==> config.mk <==
export PLATFORM = ihp-sg13g2
export DESIGN_NAME = uart_receiver
export DESIGN_NICKNAME = d
export VERILOG_FILES = /design/src/rtl/uart_pkg.sv /design/src/rtl/uart_sync.sv /design/src/rtl/uart_receiver.sv
export SDC_FILE = /design/constraint.sdc
export NUM_CORES = 1
export LEC_CHECK = 0
export ABC_AREA = 1
export BUFFER_PORTS_ARGS = -buffer_cell sg13g2_buf_2
export CORE_UTILIZATION = 43
export CTS_CLUSTER_SIZE = 5
export DETAILED_ROUTE_END_ITERATION = 10
export PLACE_DENSITY_LB_ADDON = 0.25
export RECOVER_POWER = 100
export SLEW_MARGIN = 0
export SYNTH_ARGS = -nofsm -noshare
export SYNTH_HDL_FRONTEND = slang
export SYNTH_SLANG_ARGS = --single-unit
==> constraint.sdc <==
create_clock -name clk -period 0.9 [get_ports clk]
set_input_delay 0.18 -clock clk [delete_from_list [all_inputs] [get_ports clk]]
set_output_delay 0.18 -clock clk [all_outputs]
set_load 0.03 [all_outputs]
==> src/rtl/uart_pkg.sv <==
// Shared types for the UART receiver slice.
// UART_RX_PARITY_EN adds the PARITY state.
package uart_pkg;

  localparam int DATA_BITS = 8;

  typedef enum logic [2:0] {
    IDLE,
    START,
    DATA,
`ifdef UART_RX_PARITY_EN
    PARITY,
`endif
    STOP,
    WAIT_HIGH
  } state_t;

endpackage

==> src/rtl/uart_sync.sv <==
// Multi-flop synchronizer for the async rxd line.
// Resets to 1 so reset release never looks like a start bit.
module uart_sync #(
  parameter int SYNC_STAGES = 2
) (
  input  logic clk,
  input  logic reset,
  input  logic d_i,
  output logic q_o
);

  logic [SYNC_STAGES-1:0] sync_q;

  always_ff @(posedge clk) begin
    if (reset) begin
      sync_q <= '1;
    end else begin
      sync_q <= (sync_q << 1) | SYNC_STAGES'(d_i);
    end
  end

  assign q_o = sync_q[SYNC_STAGES-1];

endmodule

==> src/rtl/uart_receiver.sv <==
// 8-bit UART receiver, bit-centre sampling, one-cycle strobes.
// Define UART_RX_PARITY_EN for an even-parity bit and parity_error.
module uart_receiver
  import uart_pkg::*;
#(
  parameter int CLK_PER_BIT = 434,
  parameter int SYNC_STAGES = 2
) (
  input  logic                 clk,
  input  logic                 reset,
  input  logic                 rxd,
  output logic [DATA_BITS-1:0] received_data,
  output logic                 data_valid,
  output logic                 framing_error,
`ifdef UART_RX_PARITY_EN
  output logic                 parity_error,
`endif
  output logic                 busy
);

  localparam int CNT_W = $clog2(CLK_PER_BIT);
  localparam logic [CNT_W-1:0] CNT_LAST = CNT_W'(CLK_PER_BIT - 1);
  localparam logic [CNT_W-1:0] CNT_HALF = CNT_W'(CLK_PER_BIT / 2 - 1);
  localparam logic [2:0] BIT_LAST = 3'(DATA_BITS - 1);

  if (CLK_PER_BIT < 4) begin : g_bad_cpb
    $error("uart_receiver: CLK_PER_BIT must be at least 4");
  end

  logic rxd_s;

  uart_sync #(
    .SYNC_STAGES(SYNC_STAGES)
  ) u_sync (
    .clk  (clk),
    .reset(reset),
    .d_i  (rxd),
    .q_o  (rxd_s)
  );

  state_t               state_q, state_d;
  logic [CNT_W-1:0]     cnt_q, cnt_d;
  logic [2:0]           bit_q, bit_d;
  logic [DATA_BITS-1:0] shift_q, shift_d;
  logic [DATA_BITS-1:0] data_q, data_d;
  logic                 dv_q, dv_d;
  logic                 fe_q, fe_d;
`ifdef UART_RX_PARITY_EN
  logic                 pe_q, pe_d;
  logic                 pbad_q, pbad_d;
`endif

  logic tick;
  assign tick = (cnt_q == CNT_LAST);

  always_ff @(posedge clk) begin
    if (reset) begin
      state_q <= IDLE;
      cnt_q   <= '0;
      bit_q   <= '0;
      shift_q <= '0;
      data_q  <= '0;
      dv_q    <= 1'b0;
      fe_q    <= 1'b0;
`ifdef UART_RX_PARITY_EN
      pe_q    <= 1'b0;
      pbad_q  <= 1'b0;
`endif
    end else begin
      state_q <= state_d;
      cnt_q   <= cnt_d;
      bit_q   <= bit_d;
      shift_q <= shift_d;
      data_q  <= data_d;
      dv_q    <= dv_d;
      fe_q    <= fe_d;
`ifdef UART_RX_PARITY_EN
      pe_q    <= pe_d;
      pbad_q  <= pbad_d;
`endif
    end
  end

  always_comb begin
    state_d = state_q;
    cnt_d   = cnt_q;
    bit_d   = bit_q;
    shift_d = shift_q;
    data_d  = data_q;
    dv_d    = 1'b0;
    fe_d    = 1'b0;
`ifdef UART_RX_PARITY_EN
    pe_d    = 1'b0;
    pbad_d  = pbad_q;
`endif
    unique case (state_q)
      IDLE: begin
        if (!rxd_s) begin
          state_d = START;
          cnt_d   = '0;
        end
      end
      START: begin
        if (cnt_q == CNT_HALF) begin
          cnt_d   = '0;
          bit_d   = '0;
          state_d = rxd_s ? IDLE : DATA;
        end else begin
          cnt_d = cnt_q + CNT_W'(1);
        end
      end
      DATA: begin
        if (tick) begin
          cnt_d   = '0;
          shift_d = {rxd_s, shift_q[DATA_BITS-1:1]};
          bit_d   = bit_q + 3'd1;
          if (bit_q == BIT_LAST) begin
`ifdef UART_RX_PARITY_EN
            state_d = PARITY;
`else
            state_d = STOP;
`endif
          end
        end else begin
          cnt_d = cnt_q + CNT_W'(1);
        end
      end
`ifdef UART_RX_PARITY_EN
      PARITY: begin
        if (tick) begin
          cnt_d   = '0;
          pbad_d  = rxd_s != (^shift_q);
          state_d = STOP;
        end else begin
          cnt_d = cnt_q + CNT_W'(1);
        end
      end
`endif
      STOP: begin
        if (tick) begin
          cnt_d = '0;
          // Framing error wins over parity; data only loads on a clean frame.
          if (!rxd_s) begin
            fe_d    = 1'b1;
            state_d = WAIT_HIGH;
`ifdef UART_RX_PARITY_EN
          end else if (pbad_q) begin
            pe_d    = 1'b1;
            state_d = IDLE;
`endif
          end else begin
            data_d  = shift_q;
            dv_d    = 1'b1;
            state_d = IDLE;
          end
        end else begin
          cnt_d = cnt_q + CNT_W'(1);
        end
      end
      WAIT_HIGH: begin
        if (rxd_s) begin
          state_d = IDLE;
        end
      end
      default: begin
        state_d = IDLE;
      end
    endcase
  end

  assign received_data = data_q;
  assign data_valid    = dv_q;
  assign framing_error = fe_q;
`ifdef UART_RX_PARITY_EN
  assign parity_error  = pe_q;
`endif
  assign busy          = (state_q != IDLE);

endmodule

==> results of run 1 <==
cell usage in the layout, fill, tap and decap left out, types with 5 or more instances in the layout:
cell type / Yosys / layout
dfrbpq_2: 0 / 9
dfrbpq_1: 35 / 26
inv_1: 27 / 27
nand2_2: 4 / 14
a21oi_1: 22 / 21
o21ai_1: 22 / 22
nor2b_1: 6 / 6
nor2_2: 3 / 15
buf_4: 0 / 10
buf_8: 2 / 5
nand3_1: 13 / 13
inv_2: 1 / 6
nand2b_1: 5 / 5
buf_1: 1 / 62
nand2_1: 28 / 18
nor3_2: 0 / 5
buf_2: 2 / 22
tiehi: 1 / 35
nor2_1: 25 / 13
sequential cells by signal, summed over array words and instances, names as in the netlist:
signal	cells
shift_q	8
framing_error	1
data_valid	1
u_sync.sync_q	2
cnt_q	9
received_data	8
bit_q	3
state_q	3
cell families (layout without fill, tap and decap cells):
kind of cell,Yosys count,count (layout),synth area share [%]
and+or+nand+nor,98,98,25.1
AOI/OAI and AO/OA,45,45,12.7
DFF,35,35,52.8
buffers and inverters,35,133,8.71
other,1,35,0.223
xor gates and xnor gates,1,1,0.447
routing by layer:
metal | GRT usage [%] | wire length [um] | vias to the layer above
Metal2 | 15.7 | 3190 | 711
Metal5 | 0 | 0 | -
Metal3 | 8.03 | 2240 | 41
Metal1 | - | - | 948
Metal4 | 0 | 200 | 0
worst min path at each step:
stage	slack (ps)	end	depth (start not counted)
floorplan	240	data_valid	1
global placement	260	u_sync.sync_q[1]	1
detailed placement	260	u_sync.sync_q[1]	1
CTS	110	u_sync.sync_q[0]	2
global route	90	u_sync.sync_q[0]	2
finish	120	u_sync.sync_q[0]	2
metrics by stage:
stage | setup WS (ps) | cells | setup TNS [ps]
after floorplan | -61.5 | 249 | -327
after global placement | -116 | 314 | -1890
after detailed placement | -125 | 314 | -2160
after CTS | -92.0 | 340 | -2010
after global routing | -230 | 347 | -5880
final | -122 | 347 | -2740
report_power, final:
part	internal, W	total [W]	switching (W)
logic	0.000454	0.00106	0.000603
clock network	0.000408	0.000788	0.000380
registers	0.00220	0.00224	0.0000392
critical path, stage by stage (launching register included):
cell      delay (ps)
dfrbpq_2         200
nand2_1           50
nor2_1            70
nand3_1          140
inv_2             70
nand2b_2          90
buf_2            100
nand2_2           50
nand2b_1          80
nand2_2           40
nor2_1            30
what timing repair did:
action                     in CTS  in global routing
setup buffers                  10                  8
hold buffers                    0                  0
gates resized for setup        28                 16
setup endpoints to repair      32                 34
pin swaps                      14                 11
final cells by class:
cell class | count | area share [%]
Clock buffer | 11 | 3.25
Clock inverter | 5 | 0.610
Inverter | 29 | 3.90
Multi-Input combinational cell | 144 | 30.6
Sequential cell | 35 | 38.8
Tie cell | 35 | 5.69
Timing Repair Buffer | 88 | 17.2
==> flow_summary.yaml, run 1 <==
status:
  run_status: "complete, but fails checks"
  violations: "setup timing"
layout:
  finalCoreUtilization_pct: 62.1
  fin_nets: 345
  fillers: 413
  fin_area_um2: 4470
  multi_input_area_um2: 1370
  drive_gt1_share_pct: 25.9
  antenna_cells: 0
  areaGrowthSynthToFinish_pct: 37.4
  regArea_um2: 1730
place:
  place_congestion: 0.455
  port_buffers: 13
  dpl_cell_area_um2: 4000
  dp_hpwl_um: 4040
floorplanning:
  start_util_pct: 45.2
  core_area_um2: 7190
  tap_cells: 0
  io_pins: 14
  die_y_um: 122
  die_w_um: 122
  die_area_um2: 14900
  row_count: 22
timing:
  drv_fanout: 0
  worst_pin_slew_ps: 180
  maxSlewViolCount: 0
  period_share_pct: 114
  hold_viol: 0
  setup_slack_ps: -122
  period_needed_ps: 1020
  final-setup-viol-count: 32
  rsz0062_at_grt: "true"
  finClkSkew_ps: 5.61
  fin_hold_ws_ps: 118
  fmax_ghz: 0.978
  slew_headroom_pct: 92.8
synth:
  synth_common_cells: "dfrbpq_1, nand2_1, inv_1, nor2_1"
  synthTopCellsByArea: "dfrbpq_1, nand2_1, a21oi_1"
  netlist_instances: 215
  netlist_area_um2: 3250
  yosysMostFrequentCell: "dfrbpq_1"
  yosys_most_used_dff: "dfrbpq_1"
  yosysTopAreaCell: "dfrbpq_1"
  synth_top_area_share_pct: 52.8
  ys_ff_latch: 35
  postSynthAreaPerCell_um2: 15.1
  synth_warnings: 1
  ys_types: 25
  yosysSeqAreaShare_pct: 52.8
detailed_routing:
  drc: 0
  first_pass_iters: 5
  routed_via_density: 4.90
  drt_iter0_drc: 87
  wirelength_um: 5630
  ant_nets: 0
  wl_per_cell_um: 16.2
  vias: 1700
global_routing:
  grt_pass1_vias: 1607
  overflow: 0
  grt_start_max_net_pins: 9
  antenna_found_initial: 0
  grt_pass1_wl_um: 9120
  groute.usage.overall_pct: 5.69
worst_setup_path:
  r2r-start: "cnt_q[0]"
  path_class: "reg -> reg"
  required_ps: 1010
  startpoint: "cnt_q[0]"
  endpoint_kind: "flip-flop"
  ff2ff_setup_slack_ps: -120
  cp-endpoint: "bit_q[2]"
  crit_fanout: 5
  reg2reg_depth: 10
  r2r_end: "bit_q[2]"
  crit_arrival_ps: 1130
  cp-start-kind: "flip-flop"
clocking:
  clock_latency_ps: 220
  htree_num_levels: 3
  cts.clk_slew.worst_paths_ps: 40
  cts-root-buf: "buf_4"
  cts_buffer_depth: 2
  tritoncts: "built"
  cts_buffers: 9
  cts.sinks: 35
job:
  drv_cap: 0
min_path:
  hold_start: "rxd"
  holdCritPathClass: "in -> reg"
power:
  p_total_w: 0.00408
  power_leakage_nw: 187
  ir_drop_v: 0.00862
  power-per-cell-area_nw_per_um2: 914
Note: power is estimated with default switching activity, not from simulation.
==> run 2, diff against run 1 <==
--- a/config.mk
+++ b/config.mk
@@ -10,7 +10,7 @@
 export CORE_UTILIZATION = 43
 export CTS_CLUSTER_SIZE = 5
 export DETAILED_ROUTE_END_ITERATION = 10
-export PLACE_DENSITY_LB_ADDON = 0.25
+export PLACE_DENSITY = 0.64
 export RECOVER_POWER = 100
 export SLEW_MARGIN = 0
 export SYNTH_ARGS = -nofsm -noshare
==> flow_summary.yaml, run 2 (synthesized netlist as in run 1, its figures left out) <==
floorplanning:
  die_w_um: 122
  core_area_um2: 7190
  io_pins: 14
  row_count: 22
  tap_cells: 0
  die_y_um: 122
  die_area_um2: 14900
  start_util_pct: 45.2
timing:
  worst_pin_slew_ps: 174
  fin_hold_ws_ps: 110
  period_share_pct: 120
  final-setup-viol-count: 32
  rsz0062_at_grt: "true"
  hold_viol: 0
  maxSlewViolCount: 0
  period_needed_ps: 1080
  fmax_ghz: 0.924
  setup_slack_ps: -182
  finClkSkew_ps: 8.20
  drv_fanout: 0
  fin_setup_tns_ps: -3490
  slew_headroom_pct: 93.1
place:
  port_buffers: 13
  dp_worst_setup_slack_ps: -132
  place_congestion: 0.465
  dpl_cell_area_um2: 4000
  dp_hpwl_um: 4230
global_routing:
  antenna_found_initial: 0
  grt_pass1_wl_um: 9710
  grt_pass1_vias: 1690
  overflow: 0
  grt_start_max_net_pins: 9
  groute.usage.overall_pct: 5.91
detailed_routing:
  drc: 0
  ant_nets: 0
  drt_iter0_drc: 99
  first_pass_iters: 4
  wl_per_cell_um: 16.6
  routed_via_density: 4.81
  vias: 1680
  wirelength_um: 5780
worst_setup_path:
  cp_top_family: "simple AND/OR/NAND/NOR gates"
  crit_slowest_cell: "dfrbpq_2"
  cp_cell_sequence: "nand2_2, nor2_2, nand3_1, buf_2, nand2_2, nand3_1, nand2_1, nand2_1, nor2b_1"
  path_buf_inv: 1
  cp-start-kind: "flip-flop"
  crit_arrival_ps: 1180
  ff2ff_setup_slack_ps: -180
  required_ps: 1000
  max_stage_delay_ps: 190
  crit_fanout: 3
  path_class: "reg -> reg"
  endpoint_kind: "flip-flop"
layout:
  largest_reg_flops: 9
  areaGrowthSynthToFinish_pct: 38.1
  drive_gt1_share_pct: 21.5
  final_cell_mix: "buf_1, tiehi, inv_1, dfrbpq_1, o21ai_1"
  regMostFlops: "cnt_q"
  multi_input_area_um2: 1370
  fillers: 405
  antenna_cells: 0
  fin_area_um2: 4490
  fin_nets: 347
  regArea_um2: 1730
  layout_commonest_cell: "buf_1"
clocking:
  cts-root-buf: "buf_4"
  cts.clk_slew.worst_paths_ps: 50
  htree_num_levels: 3
  cts.sinks: 35
  cts_buffers: 9
  tritoncts: "built"
  clock_latency_ps: 230
  cts_buffer_depth: 2
power:
  power_leakage_nw: 187
  ir_drop_v: 0.00854
  power-per-cell-area_nw_per_um2: 921
status:
  violations: "setup timing"
  run_status: "complete, but fails checks"
job:
  drv_cap: 0
min_path:
  holdCritPathClass: "in -> reg"
-- run 2: repair_timing --
| item | 4_1_cts | 5_1_grt |
|---|---|---|
| setup buffers | 10 | 5 |
| pin swaps | 12 | 6 |
| hold buffers | 0 | 0 |
| hold endpoints to repair | 0 | 0 |
| gates resized for setup | 38 | 9 |
| setup endpoints to repair | 33 | 34 |
-- run 2: power by group --
group          switching (W)  internal [W]
sequential         0.0000353       0.00219
combinational       0.000632      0.000477
clock               0.000390      0.000408
-- run 2: per-stage QoR --
stage          utilization [%]  std cells  power, W
3_3_place_gp              55.7        319   0.00308
4_1_cts                   61.5        344   0.00410
6_report                  62.4        349   0.00413
2_1_floorplan                -        249   0.00276
5_1_grt                   62.4        349   0.00434
3_5_place_dp              55.7        319   0.00309
-- run 2: routing by layer --
metal	GRT usage, %	wire, um	vias to the layer above
Metal5	0	7	-
Metal2	15.6	3420	710
Metal3	8.87	2300	18
Metal4	0	58	4
Metal1	-	-	948
-- run 2: final cells by class --
cell class	count	area share (%)
clock buffer	11	3.23
timing repair buffer	90	17.7
clock inverter	5	0.607
tie	35	5.66
sequential	35	38.5
multi-input combinational	144	30.5
inverter	29	3.80
-- run 2: worst paths after layout --
check,startpoint,to,cells after the start
max,cnt_q[4],state_q[0],9
min,rxd,u_sync.sync_q[0],2
max reg2reg,cnt_q[4],state_q[0],9
min reg2reg,u_sync.sync_q[0],u_sync.sync_q[1],1
==> run 3, diff against run 2 <==
--- a/config.mk
+++ b/config.mk
@@ -10,7 +10,7 @@
 export CORE_UTILIZATION = 43
 export CTS_CLUSTER_SIZE = 5
 export DETAILED_ROUTE_END_ITERATION = 10
-export PLACE_DENSITY = 0.64
+export PLACE_DENSITY = 0.62
 export RECOVER_POWER = 100
 export SLEW_MARGIN = 0
 export SYNTH_ARGS = -nofsm -noshare
==> constraint.sdc (replaced) <==
create_clock -name clk -period 1.35 [get_ports clk]
set_input_delay 0.27 -clock clk [delete_from_list [all_inputs] [get_ports clk]]
set_output_delay 0.27 -clock clk [all_outputs]
set_load 0.005 [all_outputs]
==> flow_summary.yaml, run 3 (synthesized netlist as in run 1, its figures left out) <==
status:
  run_status: "completed"
timing:
  fmax_ghz: 0.864
  slew_headroom_pct: 87.4
  drv_fanout: 0
  hold_viol: 0
  worst_pin_slew_ps: 317
  period_needed_ps: 1160
  maxSlewViolCount: 0
  final-setup-viol-count: 0
  rsz0062_at_grt: "false"
  period_share_pct: 85.7
  finClkSkew_ps: 5.99
  fin_setup_tns_ps: 0
  fin_hold_ws_ps: 205
  setup_slack_ps: 193
floorplanning:
  die_w_um: 122
  die_area_um2: 14900
  io_pins: 14
  tap_cells: 0
  core_area_um2: 7190
  start_util_pct: 45.2
  row_count: 22
  die_y_um: 122
detailed_routing:
  vias: 1463
  ant_nets: 0
  routed_via_density: 5.21
  drc: 0
  wl_per_cell_um: 17.4
  first_pass_iters: 4
  wirelength_um: 4890
  drt_iter0_drc: 15
global_routing:
  antenna_found_initial: 0
  groute.usage.overall_pct: 5.22
  grt_pass1_vias: 1574
  grt_start_max_net_pins: 9
  grt_pass1_wl_um: 8370
  overflow: 0
worst_setup_path:
  cp_cell_sequence: "nand2_1, nor2_1, nand3_1, nor2_1, nand3_1, nand2_1, nand2_1, nor2_1"
  crit_arrival_ps: 1270
  startpoint: "cnt_q[0]"
  max_stage_delay_ps: 240
  endpoint_kind: "flip-flop"
  crit_fanout: 7
  crit_slowest_cell: "dfrbpq_1"
  cp-start-kind: "flip-flop"
  r2r-start: "cnt_q[0]"
  path_class: "reg -> reg"
  required_ps: 1460
clocking:
  cts-root-buf: "buf_4"
  cts_buffers: 9
  cts_buffer_depth: 2
  cts_hold_buffers: 0
  cts_setup_buffers: 0
  htree_num_levels: 3
  cts.sinks: 35
  clock_latency_ps: 230
  tritoncts: "built"
  cts_resized: 0
  cts.clk_slew.worst_paths_ps: 40
layout:
  areaGrowthSynthToFinish_pct: 14.1
  fin_nets: 281
  largest_reg_flops: 9
  final_cell_mix: "dfrbpq_1, tiehi, inv_1, nand2_1, nor2_1"
  drive_gt1_share_pct: 7.12
  antenna_cells: 0
  regMostFlops: "cnt_q"
min_path:
  hold_start: "rxd"
  holdCritPathClass: "in -> reg"
job:
  drv_cap: 0
place:
  dp_worst_setup_slack_ps: 234
  dp_hpwl_um: 3780
  place_congestion: 0.456
  port_buffers: 13
power:
  power-per-cell-area_nw_per_um2: 649
  p_total_w: 0.00241
  power_leakage_nw: 227
  ir_drop_v: 0.00454
[run 3: cell types whose count changed in the layout (fill, tap and decap cells not counted), sizes merged]
cell  delta
buf     -68
[run 3: stage by stage]
step / area, um^2 / util, % / instances
6_report: 3710 / 51.6 / 281
5_1_grt: 3710 / 51.6 / 281
4_1_cts: 3750 / 52.2 / 281
3_5_place_dp: 3600 / 50.1 / 267
3_3_place_gp: 3600 / 50.1 / 267
2_1_floorplan: 3500 / - / 249
[run 3: worst max-delay path: cells and delay by family (launching register included)]
kind | cells | cell delay, ps
DFF | 1 | 240
and+or+nand+nor | 8 | 800
[run 3: where the power goes]
group | total, W | switching [W] | internal [W]
combinational | 0.000412 | 0.000278 | 0.000134
clock | 0.000512 | 0.000257 | 0.000255
sequential | 0.00148 | 0.0000261 | 0.00146
total | 0.00241 | 0.000560 | 0.00185
[run 3: final timing paths]
check                     endpoint  slack (ps)  cells past startpoint
setup / recovery          cnt_q[8]         190                      8
hold / removal    u_sync.sync_q[0]         210                      2
setup reg to reg          cnt_q[8]         190                      8
hold reg to reg   u_sync.sync_q[1]         270                      1
[run 3: routing by layer]
metal,GRT usage [%],wire [um],vias up
Metal5,0,0,-
Metal4,0,23,0
Metal3,9.09,2420,8
Metal2,12.1,2440,641
Metal1,-,-,814
[run 3: cell type report]
| type | count | area, um^2 |
|---|---|---|
| flip-flops and latches | 35 | 1710 |
| multi-input cells | 144 | 1240 |
| clock inverters | 5 | 27.2 |
| clock buffers | 9 | 131 |
| tie cells | 35 | 254 |
| inverters | 29 | 163 |
| repair buffers | 24 | 180 |
| fillers | 431 | 3480 |
